===== config.mk =====
export PLATFORM = asap7
export DESIGN_NAME = vend_credit_ctrl_flat
export DESIGN_NICKNAME = d
export VERILOG_FILES = /design/src/rtl/vend_credit_ctrl_if.sv /design/src/rtl/vend_credit_ctrl.sv /design/src/flat_wrapper.sv
export SDC_FILE = /design/constraint.sdc
export NUM_CORES = 1
export LEC_CHECK = 0
export ABC_CLOCK_PERIOD_IN_PS = 460
export BUFFER_PORTS_ARGS = -buffer_cell BUFx4_ASAP7_75t_R
export CAP_MARGIN = 20
export CORE_ASPECT_RATIO = 1.5
export CORE_MARGIN = 1.2
export CORE_UTILIZATION = 55
export CORNER = BC
export CTS_CLUSTER_DIAMETER = 50
export DETAILED_ROUTE_END_ITERATION = 6
export GPL_TIMING_DRIVEN = 0
export PLACE_DENSITY = 0.85
export SYNTH_ARGS = -nofsm -noshare
export SYNTH_HDL_FRONTEND = slang
export SYNTH_SLANG_ARGS = --single-unit

===== constraint.sdc =====
# times in ps, capacitances in fF
create_clock -name CLK -period 460 [get_ports CLK]
set_input_delay 115 -clock CLK [delete_from_list [all_inputs] [get_ports CLK]]
set_output_delay 115 -clock CLK [all_outputs]
set_load 3 [all_outputs]

===== src/rtl/vend_credit_ctrl_if.sv =====
// Coin, vend and hopper signal bundle between the switch front end and vend_credit_ctrl.
// master drives coins/cancel/acks, slave (the controller) drives requests, pulses and status.
interface vend_credit_ctrl_if #(
  parameter int CREDIT_W = 4
);
  logic                quarter;
  logic                halfDollar;
  logic                dollar;
  logic                cancel;
  logic                vend_ack;
  logic                hopper_rdy;
  logic                vend_req;
  logic                coin_h_out;
  logic                coin_q_out;
  logic                reject;
  logic                fault;
  logic [CREDIT_W-1:0] credit;
  logic [1:0]          state;

  modport master (
    output quarter, halfDollar, dollar, cancel, vend_ack, hopper_rdy,
    input  vend_req, coin_h_out, coin_q_out, reject, fault, credit, state
  );

  modport slave (
    input  quarter, halfDollar, dollar, cancel, vend_ack, hopper_rdy,
    output vend_req, coin_h_out, coin_q_out, reject, fault, credit, state
  );
endinterface


===== src/rtl/vend_credit_ctrl.sv =====
// Guffin vending credit/vend/change sequencer; VEND_TIMEOUT_EN adds a VEND wait limit with refund.
// All outputs registered (coin effect visible next cycle); vend waits on vend_ack, change stalls on hopper_rdy.
module vend_credit_ctrl #(
  parameter int PRICE_Q     = 6,
  parameter int CREDIT_W    = 4,
  parameter int TIMEOUT_CYC = 1000
) (
  input  logic              CLK,
  input  logic              RES,
  vend_credit_ctrl_if.slave bus
);

  typedef enum logic [1:0] {
    IDLE    = 2'd0,
    COLLECT = 2'd1,
    VEND    = 2'd2,
    CHANGE  = 2'd3
  } state_t;

  localparam logic [CREDIT_W-1:0] PRICE      = CREDIT_W'(PRICE_Q);
  localparam logic [CREDIT_W:0]   CREDIT_MAX = {1'b0, {CREDIT_W{1'b1}}};

  state_t              state_q, state_d;
  logic [CREDIT_W-1:0] credit_q, credit_d;
  logic                vend_req_q, vend_req_d;
  logic                coin_h_q, coin_h_d;
  logic                coin_q_q, coin_q_d;
  logic                reject_q, reject_d;
  logic                fault_q, fault_d;

  logic [2:0]          coin_vec;
  logic                coin_any;
  logic                coin_multi;
  logic                coin_ok;
  logic [CREDIT_W:0]   coin_val;
  logic [CREDIT_W:0]   credit_sum;
  logic                tmo_hit;

  assign coin_vec   = {bus.dollar, bus.halfDollar, bus.quarter};
  assign coin_any   = |coin_vec;
  // Clearing the lowest set bit leaves something only when two or more coins arrived together.
  assign coin_multi = (coin_vec & (coin_vec - 3'd1)) != 3'd0;

  always_comb begin
    coin_val = '0;
    case (coin_vec)
      3'b001:  coin_val = (CREDIT_W+1)'(1);
      3'b010:  coin_val = (CREDIT_W+1)'(2);
      3'b100:  coin_val = (CREDIT_W+1)'(4);
      default: coin_val = '0;
    endcase
  end

  assign credit_sum = {1'b0, credit_q} + coin_val;
  assign coin_ok    = coin_any && !coin_multi && (credit_sum <= CREDIT_MAX);

`ifdef VEND_TIMEOUT_EN
  localparam int CNT_W = $clog2(TIMEOUT_CYC + 1);

  logic [CNT_W-1:0] tmo_cnt_q, tmo_cnt_d;

  assign tmo_hit   = (tmo_cnt_q == CNT_W'(TIMEOUT_CYC - 1));
  // Zero on VEND entry, then counts each cycle spent waiting for the ack.
  assign tmo_cnt_d = (state_q == VEND && state_d == VEND) ? tmo_cnt_q + CNT_W'(1) : '0;

  always_ff @(posedge CLK or negedge RES) begin
    if (!RES) begin
      tmo_cnt_q <= '0;
    end else begin
      tmo_cnt_q <= tmo_cnt_d;
    end
  end
`else
  logic unused_tmo_cfg;

  assign tmo_hit        = 1'b0;
  assign unused_tmo_cfg = (TIMEOUT_CYC > 0);
`endif

  always_comb begin
    state_d    = state_q;
    credit_d   = credit_q;
    vend_req_d = 1'b0;
    coin_h_d   = 1'b0;
    coin_q_d   = 1'b0;
    reject_d   = 1'b0;
    fault_d    = 1'b0;

    case (state_q)
      IDLE: begin
        if (coin_ok) begin
          credit_d = credit_sum[CREDIT_W-1:0];
          state_d  = COLLECT;
        end else begin
          reject_d = coin_any;
        end
      end
      COLLECT: begin
        if (coin_ok) begin
          credit_d = credit_sum[CREDIT_W-1:0];
        end else begin
          reject_d = coin_any;
        end
        // Reaching the price beats a cancel seen in the same cycle.
        if (credit_q >= PRICE) begin
          state_d = VEND;
        end else if (bus.cancel) begin
          state_d = CHANGE;
        end
      end
      VEND: begin
        reject_d = coin_any;
        if (bus.vend_ack) begin
          credit_d = credit_q - PRICE;
          state_d  = (credit_d != '0) ? CHANGE : IDLE;
        end else if (tmo_hit) begin
          fault_d = 1'b1;
          state_d = CHANGE;
        end
      end
      CHANGE: begin
        reject_d = coin_any;
        if (credit_q == '0) begin
          state_d = IDLE;
        end else if (bus.hopper_rdy) begin
          if (credit_q >= CREDIT_W'(2)) begin
            coin_h_d = 1'b1;
            credit_d = credit_q - CREDIT_W'(2);
          end else begin
            coin_q_d = 1'b1;
            credit_d = '0;
          end
          if (credit_d == '0) begin
            state_d = IDLE;
          end
        end
      end
      default: state_d = IDLE;
    endcase

    vend_req_d = (state_d == VEND);
  end

  always_ff @(posedge CLK or negedge RES) begin
    if (!RES) begin
      state_q    <= IDLE;
      credit_q   <= '0;
      vend_req_q <= 1'b0;
      coin_h_q   <= 1'b0;
      coin_q_q   <= 1'b0;
      reject_q   <= 1'b0;
      fault_q    <= 1'b0;
    end else begin
      state_q    <= state_d;
      credit_q   <= credit_d;
      vend_req_q <= vend_req_d;
      coin_h_q   <= coin_h_d;
      coin_q_q   <= coin_q_d;
      reject_q   <= reject_d;
      fault_q    <= fault_d;
    end
  end

  assign bus.state      = state_q;
  assign bus.credit     = credit_q;
  assign bus.vend_req   = vend_req_q;
  assign bus.coin_h_out = coin_h_q;
  assign bus.coin_q_out = coin_q_q;
  assign bus.reject     = reject_q;
  assign bus.fault      = fault_q;

endmodule

===== src/flat_wrapper.sv =====
// flat-port wrapper written by rule: the top's interface ports become plain ports
module vend_credit_ctrl_flat 
#(
  parameter int PRICE_Q     = 6,
  parameter int CREDIT_W    = 4,
  parameter int TIMEOUT_CYC = 1000
)
  (CLK, RES, bus_quarter, bus_halfDollar, bus_dollar, bus_cancel, bus_vend_ack, bus_hopper_rdy, bus_vend_req, bus_coin_h_out, bus_coin_q_out, bus_reject, bus_fault, bus_credit, bus_state);
  vend_credit_ctrl_if #(.CREDIT_W(CREDIT_W)) bus_i ();
  input  logic CLK;
  input  logic RES;
  input wire logic [$bits(bus_i.quarter)-1:0] bus_quarter;
  input wire logic [$bits(bus_i.halfDollar)-1:0] bus_halfDollar;
  input wire logic [$bits(bus_i.dollar)-1:0] bus_dollar;
  input wire logic [$bits(bus_i.cancel)-1:0] bus_cancel;
  input wire logic [$bits(bus_i.vend_ack)-1:0] bus_vend_ack;
  input wire logic [$bits(bus_i.hopper_rdy)-1:0] bus_hopper_rdy;
  output wire logic [$bits(bus_i.vend_req)-1:0] bus_vend_req;
  output wire logic [$bits(bus_i.coin_h_out)-1:0] bus_coin_h_out;
  output wire logic [$bits(bus_i.coin_q_out)-1:0] bus_coin_q_out;
  output wire logic [$bits(bus_i.reject)-1:0] bus_reject;
  output wire logic [$bits(bus_i.fault)-1:0] bus_fault;
  output wire logic [$bits(bus_i.credit)-1:0] bus_credit;
  output wire logic [$bits(bus_i.state)-1:0] bus_state;
  assign bus_i.quarter = bus_quarter;
  assign bus_i.halfDollar = bus_halfDollar;
  assign bus_i.dollar = bus_dollar;
  assign bus_i.cancel = bus_cancel;
  assign bus_i.vend_ack = bus_vend_ack;
  assign bus_i.hopper_rdy = bus_hopper_rdy;
  assign bus_vend_req = bus_i.vend_req;
  assign bus_coin_h_out = bus_i.coin_h_out;
  assign bus_coin_q_out = bus_i.coin_q_out;
  assign bus_reject = bus_i.reject;
  assign bus_fault = bus_i.fault;
  assign bus_credit = bus_i.credit;
  assign bus_state = bus_i.state;
  vend_credit_ctrl #(.PRICE_Q(PRICE_Q), .CREDIT_W(CREDIT_W), .TIMEOUT_CYC(TIMEOUT_CYC)) u_core (.CLK(CLK), .RES(RES), .bus(bus_i));
endmodule

=== Word-level counts from Yosys, hierarchy flattened ===
Index checks and enable logic that the tools add are counted.

* Reduce and logical (&&, ||, !) cells: 12
* Magnitude comparators: 3
* Add/subtract/negate cells: 4
* Bitwise logic cells: 1
* Mux-type cells: 29
* Equality and inequality tests: 11

{| class="wikitable"
|+ Operators by type and width
! kind !! number
|-
| 2-to-1 mux 4 bit || 8
|-
| 2-to-1 mux 2 bit || 8
|-
| case mux 4 bit (3 select lines) || 1
|-
| 2-to-1 mux 1 bit || 9
|-
| case mux 3 bit (3 select lines) || 1
|-
| logical NOT 4 bit || 2
|-
| case mux 2 bit (4 select lines) || 1
|-
| equality test 2 bit (second input constant) || 3
|-
| inequality test 2 bit (second input constant) || 3
|-
| adder 4 x 3 -> 5 bit || 1
|-
| <= comparator 5 x 4 -> 1 bit (second input constant) || 1
|-
| >= comparator 4 x 2 -> 1 bit (second input constant) || 1
|-
| >= comparator 4 x 3 -> 1 bit (second input constant) || 1
|-
| AND reduction 4 bit || 1
|-
| nonzero test 4 bit || 1
|-
| OR reduction 2 bit || 2
|-
| subtractor 4 x 2 -> 4 bit (second input constant) || 1
|-
| subtractor 4 x 3 -> 4 bit (second input constant) || 1
|-
| bitwise AND 3 bit || 1
|-
| equality test 3 x 1 -> 1 bit (second input constant) || 1
|-
| equality test 3 x 2 -> 1 bit (second input constant) || 1
|-
| equality test 3 bit (second input constant) || 1
|-
| nonzero test 3 bit || 1
|-
| OR reduction 3 bit || 1
|-
| 7 further kinds || 8
|}

* Logic and storage cells: 66
* Bits of input ports: 8
* Output and inout port bits: 11
* Register bits after elaboration: 10

=== Longest topological paths before layout ===
Gate-level depths: netlist (run 1).

* Depth after elaboration: 11
* Depth in mapped cells: 8
* Depth with buffers taken out: 8

=== Worst setup path before layout (run 1) ===
OpenSTA, ideal clock, no wires.

* Kind: input-to-reg
* Start point: in bus_quarter
* End point: reg u_core.credit_q[2], in the netlist u_core.bus.credit[2]
* Cell stages on the path: 8
* Buffers on the path: 0
* Data required time: 445.3 ps
* Setup slack: 198.1 ps
* Arrival: 247.3 ps
* Path through: INVx2 -> OR3x1 -> OR2x2 -> FAx1 -> XNOR2x2 -> XNOR2x2 -> AOI21x1 -> OA21x2

* Word-level cells in the longest chain between the ends: 8
* Elaborated cells between the ends (all ways): 17

{| class="wikitable"
|+ RTL lines
! element !! line !! text
|-
| start: declaration || flat_wrapper.sv:12 || <nowiki>input wire logic [$bits(bus_i.quarter)-1:0] bus_quarter;</nowiki>
|-
| branches (longest 8 deep; another with adder 4 x 3 -> 5 bit) || -- ||
|-
| end signal: assignment || vend_credit_ctrl.sv:155 || <nowiki>credit_q <= credit_d;</nowiki>
|-
| end: declaration || vend_credit_ctrl.sv:24 || <nowiki>logic [CREDIT_W-1:0] credit_q, credit_d;</nowiki>
|}

Parallel ways; which one is timed is not known. The select of a mux whose other input is x is not followed.
A chain may end at the register's enable or synchronous reset.

=== Worst setup path in the final report (run 1) ===
* Start point: reg u_core.credit_q[1], in the netlist u_core.bus.credit[1]
* End point: out bus_credit[1]

{| class="wikitable"
|+ RTL lines
! element !! line !! text
|-
| end: declaration || flat_wrapper.sv:23 || <nowiki>output wire logic [$bits(bus_i.credit)-1:0] bus_credit;</nowiki>
|}

No word-level cell between the ends.

==> run_results.csv, run 1 <==
group,metric,value,unit
outcome,outcome,"complete, no violations",
route,wl_m3,153,um
placement,port_buffers,17,
setup_path,critPathKind,"register to output pin",
floorplan,die_area,55.1,sq um
route,top_layer,"M5",
setup_path,arrival,146,ps
sta,clock-skew-final,2.15,ps
sta,timing.fmax,3830,MHz
setup_path,critPathCaptureType,"output pin",
floorplan,initial_core_util,57.7,%
floorplan,fp.dieH,8.51,um
placement,dp_hpwl,221,um
sta,setup_tns,0,ps
logic_synthesis,synth_cell_types,35,
cells_and_area,area_delta_synth_final,27.8,%
sta,rsz0062_at_grt,"no",
sta,relSlewSlack,85.9,%
floorplan,num_rows,22,
sta,fin_crit,261,ps
sta,worst_slew_pin_slew,45.0,ps
logic_synthesis,ys.warnings.count,1,
route,final_antenna_net_count,0,
route,wl_m4,11,um
power_and_ir_drop,power_density,18700,nW/um^2
power_and_ir_drop,p_leak,0.00946,uW
clock_network,cts_buffers,3,
floorplan,core_area,23.7,sq um
clock_network,clk_pin_slew,15,ps
setup_path,worst_ep_required_time,345,ps
global_routing,grt_pass1_wl,450,um
sta,timing.hold.ws,67.3,ps
setup_path,r2r_cells,5,
clock_network,ctsHoldBuffers,0,
setup_path,worstPathMaxFanout,10,
run,max_cap_violations,0,
clock_network,cts_tree,"done",
placement,dp_slack,170,ps
setup_path,ff2ff_setup_slack,262,ps
setup_path,crit_path_start_kind,"register",
cells_and_area,num-fill-cells,124,
logic_synthesis,synth-seq-area-share,27.7,%
sta,drv_slew,0,
cells_and_area,antenna_cells,0,
logic_synthesis,ys_ff_latch,10,
cells_and_area,final_nets,149,
global_routing,grt_remaining_overflow,0,
clock_network,clkLatencyLatePin,30,ps
placement,place.gp.congestion,0.509,
sta,period_share,56.8,%
route,routedWlPerCell,1.44,um
global_routing,first_global_vias,1085,
route,drt_pre_antenna_iters,4,
cells_and_area,final_util,73.7,%
global_routing,grt_use_total,6.46,%
route,vias_per_cell,5.81,
sta,hold_viol,0,
floorplan,die_w,6.47,um
power_and_ir_drop,ir_worst_vdd,6020,uV
cells_and_area,drive_gt1_share,43.9,%
power_and_ir_drop,power,328,uW
clock_network,ctsResizeCount,0,
worst_hold_path,min_path_cells,2,
logic_synthesis,syn_inst,109,
logic_synthesis,netlist_area,13.7,sq um
sta,setup_viol_count_final,0,
worst_hold_path,min_to,"u_core.bus.coin_q_out$_DFF_PN0_",
clock_network,htree_levels,1,
setup_path,reg2reg_from,"u_core.bus.credit[1]$_DFFE_PN0P_",
worst_hold_path,holdCritPathClass,"register to register",
route,num_vias,1063,
route,drt_wl_total,264,um
sta,worst_slack,199,ps
clock_network,clock-sinks,10,
floorplan,ioPinCount,19,
worst_hold_path,min_from,"u_core.bus.credit[2]$_DFFE_PN0P_",
route,wirelength_m2,79,um
setup_path,r2r-end,"u_core.bus.vend_req$_DFF_PN0_",
route,drc,0,
route,drt_iter0_drc,10,
clock_network,clk_path_buf_depth,2,
clock_network,post_cts.repair.setup_buffers,0,
clock_network,cts_root_buf,"BUFx2",
logic_synthesis,syn_area_per_cell,0.126,sq um
global_routing,grt_max_degree,11,
## registers in the layout (all words and copies together), names as in the netlist
signal / cells
u_core.bus.reject: 1
u_core.bus.credit: 4
u_core.bus.state: 2
u_core.bus.coin_h_out: 1
u_core.bus.coin_q_out: 1
u_core.bus.vend_req: 1
## worst max-delay path by stage
stage,start,end,slack [ps],cells after the start
after floorplan,bus_quarter,u_core.bus.credit[2]$_DFFE_PN0P_,198,8
after global placement,bus_quarter,u_core.bus.credit[2]$_DFFE_PN0P_,172,9
after detailed placement,bus_quarter,u_core.bus.credit[2]$_DFFE_PN0P_,170,9
after CTS,u_core.bus.credit[1]$_DFFE_PN0P_,bus_credit[1],199,3
after global routing,u_core.bus.credit[1]$_DFFE_PN0P_,bus_credit[1],194,3
final,u_core.bus.credit[1]$_DFFE_PN0P_,bus_credit[1],199,3
## metrics by stage
step / instance area [sq um] / instances
finish: 17.5 / 183
CTS: 17.5 / 183
global placement: 17.1 / 179
floorplan: 14.1 / 118
global route: 17.5 / 183
detailed placement: 17.1 / 179
## layer usage
metal,vias to the layer above,track usage [%]
M1,417,-
M2,578,10.9
M3,48,16.1
M4,20,0.459
M5,0,3.58
M6,0,0
M7,-,0
## layout make-up
class                   count  area (sq um)  area share [%]
inverters                  18         0.846            4.83
multi-input cells          72          8.24            47.1
repair buffers             17          1.74            9.92
clock buffers               4         0.394            2.25
tie cells                  11         0.481            2.75
well taps                  44          1.28            7.33
flip-flops and latches     10          3.79            21.7
plain buffers               7         0.729            4.17
## cells in the final DEF (no fill, tap or decap)
master	count
BUFx8	1
BUFx4	17
NOR2x1	4
XOR2x2	1
AO211x2	3
OR4x1	2
AND5x1	1
DFFASRHQNx1	10
XNOR2x2	2
OR3x2	1
OR3x1	6
AOI211x1	1
AOI221x1	1
OR5x1	1
FAx1	1
BUFx3	2
AND4x2	1
AO21x1	5
INVx2	4
OA211x2	4
TIELOx1	1
AO31x2	1
AOI21x1	5
OA31x2	1
BUFx2	5
OR2x2	3
XOR2x1	1
OAI21x1	2
BUFx4f	1
AND2x2	6
BUFx6f	2
AO221x1	1
OA21x2	6
NAND2x1	3
TIEHIx1	10
AND3x1	9
INVx1	14
## power breakdown
part / switching (uW) / internal, uW / leakage (uW)
sequential: 13.2 / 50.6 / 0.00116
clock: 11.8 / 18.4 / 0.000283
combinational: 115 / 119 / 0.00801
total: 140 / 188 / 0.00946
## cell families after synthesis
group	share of synthesized area [%]
fa+ha+maj	1.49
other cells	0.639
flops	27.7
buf+inv	11.5
xor+xnor	4.79
compound gates	29.3
simple gates	24.6
## critical path, stage by stage (launching register included)
cell,delay (ps)
DFFASRHQNx1,58
BUFx4f,26
INVx1,12
BUFx4,21
## cells in the mapped netlist
library cell	number	area share, %
AND2x2	6	3.8
AND3x1	9	5.8
AND4x2	1	0.85
AND5x1	1	0.85
AO211x2	3	5.1
AO21x1	5	3.2
AO221x1	1	1.1
AO31x2	1	1.7
AOI211x1	1	1.3
AOI21x1	5	4.3
AOI221x1	1	1.5
BUFx2	2	1.1
BUFx3	2	1.3
BUFx4f	1	0.85
BUFx6f	2	2.1
DFFASRHQNx1	10	28
FAx1	1	1.5
INVx1	14	4.5
INVx2	4	1.7
NAND2x1	3	1.9
NOR2x1	4	2.6
OA211x2	4	3.4
OA21x2	6	4.5
OA31x2	1	1.6
OAI21x1	2	1.7
OR2x2	3	1.9
OR3x1	6	3.8
OR3x2	1	0.75
OR4x1	2	1.5
OR5x1	1	0.85
TIEHIx1	1	0.32
TIELOx1	1	0.32
XNOR2x2	2	2.3
XOR2x1	1	1.3
XOR2x2	1	1.2
(Power assumes the default switching activity.)
==> run 2: changes to the inputs <==
- ABC_CLOCK_PERIOD_IN_PS: 460 -> 240
- CORE_UTILIZATION: 55 -> 50
- PLACE_DENSITY: 0.85 -> 0.82
- clock period: 460 -> 240 ps (I/O delays scaled with it)
==> run_results.csv, run 2 (synthesized netlist as in run 1, its figures left out) <==
group,metric,value,unit
route,num_vias,1052,
clock_network,cts_root_buf,"BUFx2",
cells_and_area,final_util,67.1,%
setup_path,r2r_cells,5,
route,drc,0,
route,vias_per_cell,5.69,
sta,rsz0062_at_grt,"no",
placement,dp_hpwl,218,um
floorplan,die_w,6.67,um
global_routing,grt_pass1_wl,468,um
cells_and_area,largest_reg_flops,4,
cells_and_area,final_common_cell,"BUFx4",
floorplan,fp.dieH,8.81,um
global_routing,grt_max_degree,11,
global_routing,grt_use_total,6.30,%
floorplan,num_rows,23,
setup_path,arrival,147,ps
route,drt_wl_total,263,um
clock_network,clkLatencyLatePin,30,ps
route,routedWlPerCell,1.42,um
setup_path,critPathKind,"register to output pin",
route,final_antenna_net_count,0,
sta,worst_slew_pin_slew,48.2,ps
sta,fin_crit,207,ps
run,max_cap_violations,0,
setup_path,worst_ep_required_time,180,ps
clock_network,htree_levels,1,
setup_path,worstPathMaxFanout,10,
clock_network,post_cts.repair.setup_buffers,0,
outcome,outcome,"complete, no violations",
power_and_ir_drop,power_density,35700,nW/um^2
sta,setup_viol_count_final,0,
placement,place.gp.congestion,0.473,
route,drt_pre_antenna_iters,2,
power_and_ir_drop,p_leak,0.00946,uW
clock_network,ctsResizeCount,0,
clock_network,clk_pin_slew,14,ps
cells_and_area,layout_common_cells,"BUFx4, INVx1, DFFASRHQNx1, TIEHIx1, AND3x1",
cells_and_area,drive_gt1_share,43.9,%
sta,timing.fmax,4820,MHz
worst_hold_path,holdCritPathClass,"input pin to asynchronous set/reset pin",
clock_network,cts_buffers,3,
cells_and_area,antenna_cells,0,
sta,setup_tns,0,ps
power_and_ir_drop,ir_worst_vdd,12200,uV
sta,clock-skew-final,1.69,ps
clock_network,cts_tree,"done",
cells_and_area,final_nets,149,
clock_network,ctsHoldBuffers,0,
clock_network,clk_path_buf_depth,2,
cells_and_area,num-fill-cells,151,
sta,period_share,86.4,%
sta,drv_slew,0,
sta,relSlewSlack,84.9,%
cells_and_area,area_delta_synth_final,28.2,%
route,drt_iter0_drc,14,
global_routing,first_global_vias,1071,
setup_path,crit_path_start_kind,"register",
floorplan,die_area,58.8,sq um
placement,port_buffers,17,
setup_path,critPathCaptureType,"output pin",
floorplan,core_area,26.2,sq um
floorplan,ioPinCount,19,
clock_network,clock-sinks,10,
global_routing,grt_remaining_overflow,0,
sta,hold_viol,0,
floorplan,initial_core_util,52.3,%
-- run 2: path summary, 6_finish.rpt --
check,start,to,slack (ps)
setup / recovery,u_core.bus.credit[1]$_DFFE_PN0P_,bus_credit[1],33
hold / removal,RES,u_core.bus.state[0]$_DFF_PN0_,28
setup reg to reg,u_core.bus.credit[1]$_DFFE_PN0P_,u_core.bus.vend_req$_DFF_PN0_,38
hold reg to reg,u_core.bus.state[0]$_DFF_PN0_,u_core.bus.state[0]$_DFF_PN0_,67
max in group asynchronous,RES,u_core.bus.reject$_DFF_PN0_,199
min in group CLK,bus_hopper_rdy,u_core.bus.coin_q_out$_DFF_PN0_,46
-- run 2: worst max-delay path, cell delays in order, from the launching register on --
cell and delay, ps:
DFFASRHQNx1 58, BUFx4f 26, INVx1 11, BUFx4 21
-- run 2: through the flow --
stage                     power [uW]  hold WS, ps  worst slack [ps]  area [sq um]  std cells
final                            627         28.0              32.6          17.6        185
after global placement           565         65.8              7.36          17.2        181
after CTS                        628         27.8              32.6          17.6        185
after global routing             653         27.2              29.2          17.6        185
after detailed placement         572         66.1              4.41          17.2        181
after floorplan                  487         43.1              33.1          14.1        118
-- run 2: report_power, final --
part           switching, uW  total [uW]  internal [uW]
Combinational            218         446            228
Clock                   21.9        57.2           35.3
Sequential              26.0         123           97.1
-- run 2: layout make-up --
type / count / area [sq um] / share of cell area, %
flip-flops and latches: 10 / 3.79 / 21.6
multi-input cells: 72 / 8.24 / 46.9
inverters: 18 / 0.846 / 4.82
plain buffers: 7 / 0.729 / 4.15
clock buffers: 4 / 0.394 / 2.24
tie cells: 11 / 0.481 / 2.74
repair buffers: 17 / 1.74 / 9.88
well taps: 46 / 1.34 / 7.64
-- run 2: per-layer routing --
layer  track usage [%]  part of all wire [%]  vias to the layer above  routed length [um]
M3                13.8                    56                       48                 148
M7                   0                     0                        -                   0
M1                   -                     -                      416                   -
M2                11.7                    32                      572                  83
M5                4.08                   5.7                        0                  15
M6                   0                     0                        0                   0
M4               0.959                   5.7                       16                  15
==> run 3: changes to the inputs <==
- ABC_CLOCK_PERIOD_IN_PS: 240 -> 215
- CORE_UTILIZATION: 50 -> 55
- GPL_ROUTABILITY_DRIVEN: unset -> 0
- PLACE_DENSITY: 0.82 -> 0.9
- clock period: 240 -> 215 ps (I/O delays scaled with it)
==> run_results.csv, run 3 (synthesized netlist as in run 1, its figures left out) <==
group,metric,value,unit
sta,setup_viol_count_final,0,
floorplan,num_rows,22,
worst_hold_path,holdCritPathClass,"input pin to asynchronous set/reset pin",
route,drt_pre_antenna_iters,3,
clock_network,clkLatencyLatePin,29,ps
route,final_antenna_net_count,0,
sta,rsz0062_at_grt,"no",
clock_network,htree_levels,1,
cells_and_area,layout_common_cells,"BUFx4, INVx1, DFFASRHQNx1, TIEHIx1, AND3x1",
power_and_ir_drop,power_density,40300,nW/um^2
sta,timing.fmax,4960,MHz
clock_network,clk_path_buf_depth,2,
floorplan,die_area,55.1,sq um
route,drc,0,
cells_and_area,largest_reg_flops,4,
setup_path,worst_ep_required_time,161,ps
outcome,outcome,"complete, no violations",
placement,dp_hpwl,228,um
sta,clock-skew-final,1.78,ps
setup_path,crit_path_start_kind,"register",
power_and_ir_drop,p_leak,0.00946,uW
clock_network,cts_root_buf,"BUFx2",
setup_path,worstPathMaxFanout,10,
setup_path,arrival,148,ps
floorplan,die_w,6.47,um
clock_network,cts_buffers,3,
sta,fin_crit,202,ps
sta,setup_tns,0,ps
route,wirelength_m2,86,um
route,wl_m3,166,um
setup_path,critPathKind,"register to output pin",
cells_and_area,final_nets,149,
route,vias_per_cell,5.85,
power_and_ir_drop,power,706,uW
run,max_cap_violations,0,
floorplan,initial_core_util,57.7,%
placement,place_area,17.1,sq um
sta,relSlewSlack,85.2,%
route,drt_iter0_drc,48,
clock_network,post_cts.repair.setup_buffers,0,
global_routing,grt_max_degree,11,
clock_network,clk_pin_slew,15,ps
cells_and_area,antenna_cells,0,
cells_and_area,drive_gt1_share,43.9,%
route,num_vias,1071,
cells_and_area,fin_area,17.5,sq um
sta,timing.hold.ws,21.9,ps
route,drt_wl_total,279,um
sta,drv_slew,0,
global_routing,first_global_vias,1112,
global_routing,grt_remaining_overflow,0,
clock_network,ctsResizeCount,0,
global_routing,grt_use_total,6.78,%
cells_and_area,final_util,73.7,%
sta,hold_viol,0,
clock_network,cts_tree,"done",
power_and_ir_drop,ir_worst_vdd,13400,uV
sta,worst_slew_pin_slew,47.2,ps
cells_and_area,final_common_cell,"BUFx4",
route,routedWlPerCell,1.52,um
sta,period_share,93.8,%
global_routing,grt_pass1_wl,477,um
placement,port_buffers,17,
setup_path,critPathCaptureType,"output pin",
clock_network,clock-sinks,10,
clock_network,ctsHoldBuffers,0,
cells_and_area,area_delta_synth_final,27.8,%
floorplan,core_area,23.7,sq um
route,top_layer,"M5",
route,wl_m4,13,um
floorplan,ioPinCount,19,
floorplan,fp.dieH,8.51,um
run 3: critical path: stages, from the launching register on:
cell and delay, ps:
DFFASRHQNx1 58, BUFx4f 26, INVx1 12, BUFx4 21
run 3: where the power goes:
| part | internal, uW | switching (uW) |
|---|---|---|
| Clock | 39.4 | 25.2 |
| Sequential | 108 | 28.4 |
| Combinational | 255 | 250 |
run 3: worst paths after layout:
check / endpoint / cells past startpoint / startpoint / slack, ps
worst max-delay path: bus_credit[1] / 3 / u_core.bus.credit[1]$_DFFE_PN0P_ / 13
worst min-delay path: u_core.bus.state[0]$_DFF_PN0_ / 1 / RES / 22
worst max register to register: u_core.bus.vend_req$_DFF_PN0_ / 5 / u_core.bus.credit[1]$_DFFE_PN0P_ / 14
worst min register to register: u_core.bus.state[0]$_DFF_PN0_ / 3 / u_core.bus.state[0]$_DFF_PN0_ / 68
max in group asynchronous: u_core.bus.credit[3]$_DFFE_PN0P_ / 1 / RES / 181
min in group CLK: u_core.bus.coin_q_out$_DFF_PN0_ / 2 / bus_hopper_rdy / 41
run 3: layer usage:
layer	vias up	track usage (%)
M7	-	0
M6	0	0
M5	0	3.26
M4	13	0.842
M3	48	16.8
M2	593	11.6
M1	417	-
run 3: area by class of cell:
type	count	area, sq um
clock buffers	4	0.394
repair buffers	17	1.74
flip-flops and latches	10	3.79
inverters	18	0.846
fillers	134	6.24
well taps	44	1.28
plain buffers	7	0.729
tie cells	11	0.481
multi-input cells	72	8.24
run 3: metrics by stage:
step           std cells  worst slack [ps]
6_report             183              13.3
2_1_floorplan        118              14.3
3_3_place_gp         179             -12.0
3_5_place_dp         179             -13.6
4_1_cts              183              14.4
5_1_grt              183              8.96
